==> src/rtl/eq_access_ctrl.sv <==
// ---------------------------------------------------------------------------
// eq_access_ctrl
// Shares one two-sub-queue event queue between NUM_WR event producers
// (inserts, round-robin arbitrated) and one consumer (extracts, fixed
// priority). Each granted transaction becomes a one-cycle command
// (eq_cs/eq_op) followed by a wait for the queue's matching busy flag.
//
// Optional feature (macro EQ_ACCESS_CAUSALITY_CHK_EN): inserts whose TIME
// field is older than the last extracted TIME are acknowledged but not
// issued, and err_causal pulses instead.
//
// Ports:
//   clk, rst           clock, synchronous active-high reset
//   wr_req/wr_ev       per-producer insert request (level) and event slices
//   wr_ack             one-cycle pulse: producer i's event consumed
//   rd_req             consumer extract request (level)
//   rd_ev/rd_vld       extracted event and its one-cycle valid pulse
//   err_causal         one-cycle pulse on a rejected (non-causal) insert
//   busy               controller not in IDLE
//   eq_EV_in/eq_op/eq_cs   command bus to the event queue
//   eq_EV_out/eq_dv/eq_full/eq_empty/eq_busy_for_rd/eq_busy_for_wr
//                      status from the event queue
// ---------------------------------------------------------------------------
`ifndef INSERT_CMD
`define INSERT_CMD 1'b0
`endif
`ifndef EXTRACT_CMD
`define EXTRACT_CMD 1'b1
`endif

module eq_access_ctrl #(
    parameter int data_wd   = 32,
    parameter int hi        = 15,
    parameter int lo        = 0,
    parameter int NUM_WR    = 4,
    parameter int wr_idx_wd = 2
) (
    input  logic                      clk,
    input  logic                      rst,
    input  logic [NUM_WR-1:0]         wr_req,
    input  logic [NUM_WR*data_wd-1:0] wr_ev,
    output logic [NUM_WR-1:0]         wr_ack,
    input  logic                      rd_req,
    output logic [data_wd-1:0]        rd_ev,
    output logic                      rd_vld,
    output logic                      err_causal,
    output logic                      busy,
    output logic [data_wd-1:0]        eq_EV_in,
    output logic                      eq_op,
    output logic                      eq_cs,
    input  logic [data_wd-1:0]        eq_EV_out,
    input  logic                      eq_dv,
    input  logic                      eq_full,
    input  logic                      eq_empty,
    input  logic                      eq_busy_for_rd,
    input  logic                      eq_busy_for_wr
);

    typedef enum logic [1:0] {
        ST_IDLE  = 2'd0,
        ST_ISSUE = 2'd1,
        ST_WAIT  = 2'd2
    } state_t;

    state_t               state_r;
    logic [wr_idx_wd-1:0] rr_ptr_r;
    logic                 reject_r;     // current ISSUE is a rejected insert
    logic                 rd_elig_s;
    logic                 wr_elig_s;
    logic                 sel_found_s;
    logic [wr_idx_wd-1:0] sel_idx_s;
    logic [wr_idx_wd-1:0] cand_s;
    logic [data_wd-1:0]   sel_ev_s;
    logic                 causal_bad_s;
    logic                 wait_busy_s;
`ifdef EQ_ACCESS_CAUSALITY_CHK_EN
    logic [hi-lo:0]       last_time_r;
`endif

    // Eligibility of the consumer and of the producer group this cycle.
    always_comb begin
        rd_elig_s = rd_req && eq_dv && !eq_empty && !eq_busy_for_rd;
        wr_elig_s = (|wr_req) && !eq_full && !eq_busy_for_wr;
    end

    // Round-robin pick: first requester at or after rr_ptr_r, cyclically.
    // NUM_WR is a power of two, so the pointer sum wraps naturally.
    always_comb begin
        sel_found_s = 1'b0;
        sel_idx_s   = {wr_idx_wd{1'b0}};
        cand_s      = rr_ptr_r;
        for (int k = 0; k < NUM_WR; k++) begin
            cand_s = rr_ptr_r + k[wr_idx_wd-1:0];
            if (!sel_found_s && wr_req[cand_s]) begin
                sel_found_s = 1'b1;
                sel_idx_s   = cand_s;
            end else begin
                sel_found_s = sel_found_s;
            end
        end
    end

    // Event slice of the selected producer.
    always_comb begin
        sel_ev_s = wr_ev[sel_idx_s*data_wd +: data_wd];
    end

    // Causality check of the selected insert against the last extracted time.
    always_comb begin
`ifdef EQ_ACCESS_CAUSALITY_CHK_EN
        causal_bad_s = (sel_ev_s[hi:lo] < last_time_r);
`else
        causal_bad_s = 1'b0;
`endif
    end

    // Busy flag matching the op that was last issued (eq_op holds it).
    always_comb begin
        if (eq_op == `EXTRACT_CMD) begin
            wait_busy_s = eq_busy_for_rd;
        end else begin
            wait_busy_s = eq_busy_for_wr;
        end
    end

    // Controller FSM; every output is registered and set one edge ahead
    // so that strobes are high exactly during the ISSUE cycle.
    always_ff @(posedge clk) begin
        if (rst) begin
            state_r    <= ST_IDLE;
            rr_ptr_r   <= {wr_idx_wd{1'b0}};
            reject_r   <= 1'b0;
            wr_ack     <= {NUM_WR{1'b0}};
            rd_ev      <= {data_wd{1'b0}};
            rd_vld     <= 1'b0;
            err_causal <= 1'b0;
            busy       <= 1'b0;
            eq_EV_in   <= {data_wd{1'b0}};
            eq_op      <= 1'b0;
            eq_cs      <= 1'b0;
`ifdef EQ_ACCESS_CAUSALITY_CHK_EN
            last_time_r <= {(hi-lo+1){1'b0}};
`endif
        end else begin
            eq_cs      <= 1'b0;
            wr_ack     <= {NUM_WR{1'b0}};
            rd_vld     <= 1'b0;
            err_causal <= 1'b0;
            case (state_r)
                ST_IDLE: begin
                    if (rd_elig_s) begin
                        rd_ev    <= eq_EV_out;
                        eq_op    <= `EXTRACT_CMD;
                        eq_cs    <= 1'b1;
                        rd_vld   <= 1'b1;
                        reject_r <= 1'b0;
                        busy     <= 1'b1;
                        state_r  <= ST_ISSUE;
                    end else if (wr_elig_s) begin
                        // A rejected insert is still acked so the producer moves on.
                        eq_EV_in   <= sel_ev_s;
                        eq_op      <= `INSERT_CMD;
                        eq_cs      <= !causal_bad_s;
                        err_causal <= causal_bad_s;
                        reject_r   <= causal_bad_s;
                        wr_ack     <= {{(NUM_WR-1){1'b0}}, 1'b1} << sel_idx_s;
                        rr_ptr_r   <= sel_idx_s + {{(wr_idx_wd-1){1'b0}}, 1'b1};
                        busy       <= 1'b1;
                        state_r    <= ST_ISSUE;
                    end else begin
                        busy    <= 1'b0;
                        state_r <= ST_IDLE;
                    end
                end
                ST_ISSUE: begin
`ifdef EQ_ACCESS_CAUSALITY_CHK_EN
                    if (rd_vld) begin
                        last_time_r <= rd_ev[hi:lo];
                    end
`endif
                    if (reject_r) begin
                        busy    <= 1'b0;
                        state_r <= ST_IDLE;
                    end else begin
                        busy    <= 1'b1;
                        state_r <= ST_WAIT;
                    end
                end
                ST_WAIT: begin
                    if (wait_busy_s) begin
                        busy    <= 1'b1;
                        state_r <= ST_WAIT;
                    end else begin
                        busy    <= 1'b0;
                        state_r <= ST_IDLE;
                    end
                end
                default: begin
                    busy    <= 1'b0;
                    state_r <= ST_IDLE;
                end
            endcase
        end
    end

endmodule

==> config.mk <==
export PLATFORM = asap7
export DESIGN_NAME = eq_access_ctrl
export DESIGN_NICKNAME = d
export VERILOG_FILES = /design/src/rtl/eq_access_ctrl.sv
export SDC_FILE = /design/constraint.sdc
export NUM_CORES = 1
export LEC_CHECK = 0
export ABC_AREA = 1
export BUFFER_PORTS_ARGS = -buffer_cell BUFx4_ASAP7_75t_R
export CORE_UTILIZATION = 52
export CORNER = TC
export DETAILED_ROUTE_END_ITERATION = 8
export GPL_TIMING_DRIVEN = 0
export PLACE_DENSITY = 0.83
export SETUP_SLACK_MARGIN = 30.0
export SLEW_MARGIN = 30
export SYNTH_ARGS = -nofsm -noshare
export SYNTH_HDL_FRONTEND = slang
export SYNTH_SLANG_ARGS = --single-unit
==> constraint.sdc <==
# times in ps, capacitances in fF
create_clock -name clk -period 450 [get_ports clk]
set_input_delay 90 -clock clk [delete_from_list [all_inputs] [get_ports clk]]
set_output_delay 90 -clock clk [all_outputs]
set_load 10 [all_outputs]
==> results.md, run 1 <==
- Clock Latency Late Sink: 64 ps
- WP data arrival: 421 ps
- Worst Setup SP: rr_ptr_r[0]
- IO buf count: about 240
- Min cycle time layout: 370 ps
- Most common cell after layout, fill and taps aside: BUFx4
- Fillcell total: 813
- Status: finished clean
- CTS clk-pin slew, worst paths: around 25 ps
- R2R depth: 12
- Final setup TNS: 0 ps
- Number of global-route vias before repair: 7095
- Vias/cell: ~6.7
- Largest stage delay, worst path: 57 ps
- Detail Placement HPWL: 1.79 mm
- Crit path launch type: register
- Clock Sinks: 76
- Area grow syn2layout: 35.0%
- DR pass1 iterations: 4
- Total number of H-tree levels: 3
- CORE AREA: 157 µm²
- Max cap viols: 0
- Crit-path cells: BUFx6f, BUFx6f, NAND2x1, AOI21x1, NOR2x2, NAND3x1, BUFx4f, BUFx2, NAND3x1, AOI21x1, NOR2x1, AOI21x1
- R2R Setup Slk: 80 ps
- Final #Nets: 1122
- WHS Endpoint: eq_EV_in[27]
- Final setup vio count: 0
- Cts-stage hold buffer count: 0
- Avg WL per Cell: 2.04 µm
- Crit end category: register
- Worst-Margin Slew: 106 ps
- Gr usage total: between 10% and 20%
- Mapped cell area: ~84 µm²
- Final period utilization: 82.1%
- Initial Utilization: 53.4%
- Height of the die: 14.7 µm
- Asr flop ratio synth: 0%
- Cell mode on critical path: AOI21x1
- Most used flip-flop cell after synthesis: DFFHQNx1
- Die W: roughly 15 µm
- Final wirelength: 2.14 mm
- Max Root-Sink Buffers: 2
- Hold Startpoint: rst
- Mean Syn Cell Area: 0.120 µm²
- Warnings from Yosys: 1
- RePlAce Congestion: 0.570
- TritonCTS clock tree: done
- Crit path max-delay family: buffers and inverters
- Via count: 6982
- Synth cell types: 27
- Fin. Hold Viols: 0
- HP Class: in2reg
- Iter 0 DRT Violations: 149
- WP buf/inv: 4
- TritonCTS Buffers: 9
- Share of cells above drive strength 1: approximately two fifths
- Max Transition Viols Final: 0
- I/O pin cnt: 245
- Share of the yosys chip area belonging to registers: 26.5%
- Final Power: 0.000780 W
- WP data required: 502 ps
- Reg2reg end: eq_EV_in[21]
- ANT cells: 0
- Seq cells post-synth: 76
- Post-CTS resize count: 0
- Synth Instances: just under 700
- DRC viols: 0
- First-pass GRT wire length: 3.33 mm
- Slowest library cell on the worst path: DFFHQNx1
- Crit-path max FO: 10
- Worst clock skew: 3.54 ps
- Maximum VDD drop: 2.23 mV
- Row count: 46
- Die Area: approximately 220 µm²
- Reg-to-reg startpoint: rr_ptr_r[0]
- Final ANT Viol Nets: 0
- RSZ-0062 raised after global routing: no
- Root Buffer: BUFx4
- Syn Nets: 868
- Lkg Pwr: 107 nW
- CP Class: reg2reg
- Post-CTS setup buffers: 0
- Fmax: 2710 MHz
- Largest net degree at the start of global routing: 14
- PwrDens: roughly 6900 mW/mm²
- Most frequent cells in the layout: BUFx4, INVx1, AOI21x1
- WHS Path Cells: 3
- Slew HR: 66.8%
- Overflow after GRT: 0
where the power goes:
part	leakage (nW)	total (W)	internal, W	switching [W]
combinational	87.4	0.000414	0.000160	0.000255
sequential	16.9	0.000222	0.000216	0.00000567
clock	2.36	0.000144	0.0000671	0.0000765
cell families (layout without fill, tap and decap cells):
kind of cell              after synthesis  in the layout  synth area share [%]
DFF                                    76             76                  26.5
AOI/OAI and AO/OA                     248            248                  33.2
other                                   1              1                0.0522
xor gates and xnor gates                2              2                 0.383
buffers and inverters                 178            437                  13.7
and+or+nand+nor                       191            191                  26.2
area by class of cell:
class | instances | area (µm²) | area share, %
inverter | 121 | 5.39 | 4.77
multi-input combinational | 441 | 50.1 | 44.3
clock inverter | 4 | 0.365 | 0.322
sequential | 76 | 22.2 | 19.6
clock buffer | 12 | 1.50 | 1.33
buffer | 57 | 6.09 | 5.39
tap | 92 | 2.68 | 2.37
timing repair buffer | 243 | 24.8 | 21.9
tie | 1 | 0.0437 | 0.0387
worst max-delay path by stage:
stage	to	slack, ps	cells past startpoint
2_1_floorplan	eq_EV_in[19]	106	13
3_3_place_gp	eq_EV_in[19]	56	14
3_5_place_dp	eq_EV_in[5]	54	14
4_1_cts	eq_EV_in[22]	84	12
5_1_grt	eq_EV_in[21]	65	12
6_report	eq_EV_in[21]	80	12
synth_stat cells (2+ instances only):
library cell	count	area (µm²)
NAND2x1	65	5.69
NOR2x2	2	0.292
BUFx2	28	2.04
OA211x2	32	3.73
AND2x2	6	0.525
XOR2x2	2	0.321
BUFx4f	6	0.700
BUFx3	12	1.05
AND3x1	8	0.700
BUFx12f	6	1.57
DFFHQNx1	76	22.2
NAND3x1	66	10.6
INVx1	118	5.16
AO21x1	35	3.06
OA21x2	5	0.510
NOR2x1	41	3.59
AOI21x1	103	12.0
BUFx6f	5	0.729
OAI21x1	72	8.40
metal layers:
layer	up-vias	wire [µm]	share of wire [%]	track usage, %
M7	-	0	0	0
M6	0	0	0	0
M5	0	223	10	7.00
M4	185	192	9.0	4.17
M3	433	989	46	23.8
M2	3587	729	34	24.7
M1	2777	-	-	-
tightest hold or removal path: stages:
cell     delay [ps]
BUFx4            23
AO21x1           17
AOI21x1           8
through the flow:
step	setup WS, ps	std cells	util (%)	area, µm²	hold WS, ps
6_report	80.3	1047	72.1	113	58.3
3_5_place_dp	54.1	1031	70.9	111	66.0
2_1_floorplan	106	696	-	83.8	64.3
4_1_cts	83.7	1047	72.1	113	55.9
5_1_grt	65.2	1047	72.1	113	55.0
3_3_place_gp	56.3	1031	70.9	111	65.8
state kept, by name, indices dropped and copies added (netlist names):
name      flops
state_r       2
rr_ptr_r      2
busy          1
eq_cs         1
rd_ev        32
eq_op         1
wr_ack        4
rd_vld        1
eq_EV_in     32
(Power assumes the default switching activity.)
==> inputs of run 2 (changes only) <==
ABC_AREA = 0   (was 1)
CORE_UTILIZATION = 43   (was 52)
PLACE_DENSITY = 0.78   (was 0.83)
clock period = 300 ps   (was 450 ps; I/O delays follow)
==> results.md, run 2 <==
- PwrDens: 10500 mW/mm²
- Fillcell total: 781
- Final worst slack: roughly 28 ps
- Status: finished clean
- Reg-to-reg startpoint: rr_ptr_r[0]
- Synth cell types: 27
- Hold Startpoint: rst
- Dpl cell area: 89.3 µm²
- Clock Latency Late Sink: 64 ps
- Crit path max-delay family: compound AO/OA/AOI/OAI gates
- Final ANT Viol Nets: 0
- Largest regs: eq_EV_in (32), rd_ev (32), wr_ack (4)
- Max Transition Viols Final: 0
- Initial Utilization: between 40% and 50%
- WP buf/inv: 3
- CP Class: reg2reg
- Warnings from Yosys: 1
- R2R Setup Slk: 28 ps
- Cell mode on critical path: BUFx6f
- Util after Layout: between 60% and 70%
- Share of the yosys chip area belonging to registers: a little over a third
- Share of cells above drive strength 1: a little under three fifths
- Fmax: 3680 MHz
- Avg WL per Cell: 2.17 µm
- First-pass GRT wire length: 2.89 mm
- Detail Placement HPWL: about 1.5 mm
- Maximum VDD drop: 4.29 mV
- Root Buffer: BUFx4
- Slew HR: about 78%
- Via count: 6040
- Max cap viols: 0
- RePlAce Congestion: 0.590
- WP data required: 352 ps
- Die W: 14.0 µm
- Row count: 44
- Slowest library cell on the worst path: DFFHQNx1
- Lkg Pwr: 95.7 nW
- DRC viols: 0
- Asr flop ratio synth: 0%
- Gr usage total: a little under an eighth
- Most used flip-flop cell after synthesis: DFFHQNx1
- GR Util M3: 21.3%
- Crit end category: register
- Area contributors post-synth: DFFHQNx1, OA211x2, AO21x1
- Global-route track usage on M4: under 10%
- Crit-path cells: BUFx3, NAND2x1, OA211x2, OAI21x1, BUFx6f, BUFx6f, AO21x1, AO32x1
- Final wirelength: 1.89 mm
- Mean Syn Cell Area: between 0.1 and 0.15 µm²
- Area grow syn2layout: 50.2%
- WHS Endpoint: eq_cs
- Max Root-Sink Buffers: 2
- Vias/cell: a little under 7
- Cts-stage hold buffer count: 0
- Largest net degree at the start of global routing: 14
- Largest stage delay, worst path: 60 ps
- Die Area: 196 µm²
- Most used routing layer: M2
- Mapped cell area: 62.1 µm²
- Worst-Margin Slew: 69.9 ps
- Crit path launch type: register
- Reg2reg end: eq_EV_in[13]
- Seq cells post-synth: 76
- R2R depth: 8
- Number of global-route vias before repair: 5983
- Top post-synthesis cells by count: INVx1, DFFHQNx1, AO21x1
- Area share of the largest cell type after synthesis: 35.7%
- IO buf count: 242
- Final #Nets: 950
- Final period utilization: 90.7%
- HP Class: in2reg
- WHS Path Cells: 2
- TritonCTS Buffers: 9
- Most frequent cells in the layout: BUFx4, INVx1, DFFHQNx1
- Min cycle time layout: 272 ps
- GR M2 Demand/Resource: a little under a quarter
- Iter 0 DRT Violations: 232
- Dominant cell type by area after synthesis: DFFHQNx1
- Height of the die: 14.0 µm
- Worst clock skew: 4.12 ps
- Crit-path max FO: 6
- I/O pin cnt: 245
- Final setup TNS: 0 ps
- TritonCTS clock tree: done
- CORE AREA: 142 µm²
- WP depth: 8
- Most frequent cell after synthesis: INVx1
- Syn Nets: 687
- Placement Setup Slack: -14.8 ps
- Final Instance Area: 93.2 µm²
- Overflow after GRT: 0
- Final setup vio count: 0
- Fin. Hold Viols: 0
- Synth Instances: 515
- WP data arrival: 324 ps
- Total number of H-tree levels: 3
- RSZ-0062 raised after global routing: yes
- DR pass1 iterations: 4
- ANT cells: 0
- Most common cell after layout, fill and taps aside: BUFx4
- Clock Sinks: 76
- CTS clk-pin slew, worst paths: 26 ps
## run 2: cell count changes in the layout (fill, tap and decap cells not counted), sizes merged, moves of 31 or more
| cell | change |
|---|---|
| AOI21 | -101 |
| OAI21 | -71 |
| NAND3 | -66 |
| INV | -39 |
| OA211 | +39 |
| AO21 | +37 |
| NOR2 | -36 |
| AO221 | +32 |
| AND2 | +31 |
| AO32 | +31 |
| NAND2 | -31 |
## run 2: what timing repair did
action	CTS	global route
gates resized for setup	8	15
setup buffers	7	1
pin swaps	1	32
setup endpoints to repair	33	32
cloned	1	1
## run 2: how the worst max path moves through the flow
stage,endpoint,from
2_1_floorplan,rd_ev[24],eq_dv
3_3_place_gp,eq_EV_in[26],eq_dv
3_5_place_dp,eq_EV_in[11],eq_dv
4_1_cts,eq_EV_in[13],rr_ptr_r[0]
5_1_grt,eq_EV_in[16],rr_ptr_r[0]
6_report,eq_EV_in[13],rr_ptr_r[0]
## run 2: cell families after synthesis
kind of cell           count (synthesis)  synth area share, %
XOR/XNOR                               1                0.258
AND/OR/NAND/NOR                       89                 12.6
AO/OA/AOI/OAI                        215                 38.5
buffers and inverters                133                 12.8
flip-flops                            76                 35.7
other                                  1               0.0705
## run 2: layout make-up
class,count,area (µm²),area share (%)
multi-input cells,305,31.9,34.2
repair buffers,252,25.9,27.7
flip-flops and latches,76,22.2,23.8
plain buffers,49,4.75,5.10
inverters,84,3.69,3.96
well taps,88,2.57,2.75
clock buffers,14,2.04,2.19
clock inverters,2,0.219,0.235
tie cells,1,0.0437,0.0469
## run 2: power by group
part	switching, W	internal (W)	total [W]
clock network	0.000111	0.000136	0.000247
registers	0.00000911	0.000337	0.000346
logic	0.000196	0.000190	0.000386
## run 2: metrics by stage
stage	total power [W]	cells	hold WS (ps)
6_report	0.000979	871	16.5
5_1_grt	0.00100	871	13.6
4_1_cts	0.000975	869	14.8
3_5_place_dp	0.000730	845	74.1
3_3_place_gp	0.000728	845	74.2
2_1_floorplan	0.000606	515	61.9
## run 2: layer usage
metal	wire [µm]	vias to the layer above
M7	0	-
M6	0	0
M5	140	2
M4	289	134
M3	811	461
M2	645	3077
M1	-	2366
==> inputs of run 3 (changes only) <==
RECOVER_POWER = 25   (was unset)
==> results.md, run 3 (same netlist as run 2, synthesis figures left out) <==
- Share of cells above drive strength 1: 55.3%
- Max cap viols: 0
- Overflow after GRT: 0
- IO buf count: 242
- Avg WL per Cell: around 2.2 µm
- Vias/cell: 6.96
- TritonCTS Buffers: 9
- Row count: 44
- Hold Startpoint: rst
- Die W: 14.0 µm
- Detail Placement HPWL: 1.50 mm
- CP Class: in2reg
- Die Area: between 150 and 200 µm²
- DR pass1 iterations: 4
- Initial Utilization: 43.6%
- DRC viols: 0
- Final ANT Viol Nets: 0
- Final wirelength: 1.88 mm
- WP data required: about 360 ps
- Worst Setup SP: eq_dv
- Slew HR: between 70% and 80%
- Gr usage total: 11.6%
- Final #Nets: between 900 and 1000
- Largest net degree at the start of global routing: 14
- Worst-Margin Slew: 73.4 ps
- RePlAce Congestion: 0.590
- Total number of H-tree levels: 3
- Lkg Pwr: approximately 93 nW
- Final setup vio count: 0
- CORE AREA: 142 µm²
- Root Buffer: BUFx4
- Max Transition Viols Final: 0
- Crit-path cells: BUFx4, INVx1, OR4x1, BUFx2, OR3x1, BUFx2, BUFx2, BUFx2, OA211x2
- Reg-to-reg startpoint: rr_ptr_r[0]
- RSZ-0062 raised after global routing: yes
- Clock Latency Late Sink: about 64 ps
- R2R Setup Slk: 28 ps
- Cell mode on critical path: BUFx2
- Largest regs: eq_EV_in (32), rd_ev (32), wr_ack (4)
- WHS Path Cells: 2
- Iter 0 DRT Violations: 218
- Largest stage delay, worst path: just over 40 ps
- Height of the die: 14.0 µm
- Final worst slack: 18.1 ps
- WP data arrival: 339 ps
- Status: finished clean
- Number of global-route vias before repair: 5983
- Crit-path max FO: 10
- Slowest library cell on the worst path: OR4x1
- Most frequent cells in the layout: BUFx4, INVx1, DFFHQNx1
- Fmax: between 3000 and 4000 MHz
- I/O pin cnt: 245
- CTS clk-pin slew, worst paths: 25 ps
- Min cycle time layout: 282 ps
- Crit path launch type: input pin
- HP Class: in2reg
- Placement Setup Slack: -14.8 ps
- First-pass GRT wire length: 2.89 mm
- Fillcell total: 799
- PwrDens: 10500 mW/mm²
- Maximum VDD drop: 4.28 mV
- Most common cell after layout, fill and taps aside: BUFx4
- Clock Sinks: 76
- Util after Layout: about two thirds
- Worst clock skew: 4.09 ps
- R2R depth: 8
- Via count: 6065
- Final period utilization: 94.0%
- Max Root-Sink Buffers: 2
- TritonCTS clock tree: done
- Area grow syn2layout: 48.5%
- Crit end category: register
- Fin. Hold Viols: 0
- ANT cells: 0
-- run 3: what timing repair did --
action                                  in CTS  in global routing
gates resized for setup                      8                 15
hold endpoints to repair                     0                  0
endpoints found under the setup margin      33                 32
hold buffers                                 0                  0
pin swaps                                    1                 32
cloned                                       1                  1
setup buffers                                7                  1
-- run 3: routing by layer --
layer | part of all wire (%) | GRT usage (%) | vias up | wire (µm)
M3 | 43 | 21.3 | 487 | 809
M6 | 0 | 0 | 0 | 0
M5 | 7.4 | 5.41 | 0 | 140
M7 | 0 | 0 | - | 0
M2 | 34 | 23.5 | 3079 | 647
M4 | 15 | 6.93 | 133 | 287
M1 | - | - | 2366 | -
-- run 3: through the flow --
step | setup TNS [ps] | cell area, µm² | hold WS [ps] | cells | power, W
after floorplan | 0 | 62.1 | 61.9 | 515 | 0.000606
after global placement | -369 | 89.3 | 74.2 | 845 | 0.000728
after detailed placement | -443 | 89.3 | 74.1 | 845 | 0.000730
after CTS | 0 | 92.6 | 14.8 | 869 | 0.000975
after global routing | 0 | 92.2 | 13.6 | 871 | 0.000998
final | 0 | 92.2 | 16.6 | 871 | 0.000972
-- run 3: layout make-up --
| type | instances | area, µm² | share of cell area, % |
|---|---|---|---|
| clock inverter | 2 | 0.219 | 0.237 |
| clock buffer | 14 | 2.04 | 2.21 |
| sequential | 76 | 22.2 | 24.0 |
| tap | 88 | 2.57 | 2.78 |
| inverter | 84 | 3.69 | 4.00 |
| timing repair buffer | 252 | 25.3 | 27.5 |
| buffer | 49 | 4.27 | 4.63 |
| tie | 1 | 0.0437 | 0.0474 |
| multi-input combinational | 305 | 31.9 | 34.6 |
-- run 3: power by group --
group / internal (W) / switching, W
registers: 0.000337 / 0.00000910
logic: 0.000184 / 0.000196
clock network: 0.000136 / 0.000110
total: 0.000657 / 0.000314
-- run 3: path summary, 6_finish.rpt --
| path | end |
|---|---|
| setup / recovery | rd_ev[8] |
| hold / removal | eq_cs |
| setup reg to reg | eq_EV_in[13] |
| hold reg to reg | eq_op |
-- run 3: worst max-delay path, delay by kind of cell --
kind / cells / cell delay [ps]
simple gates: 2 / 74
buf+inv: 6 / 165
compound gates: 1 / 36
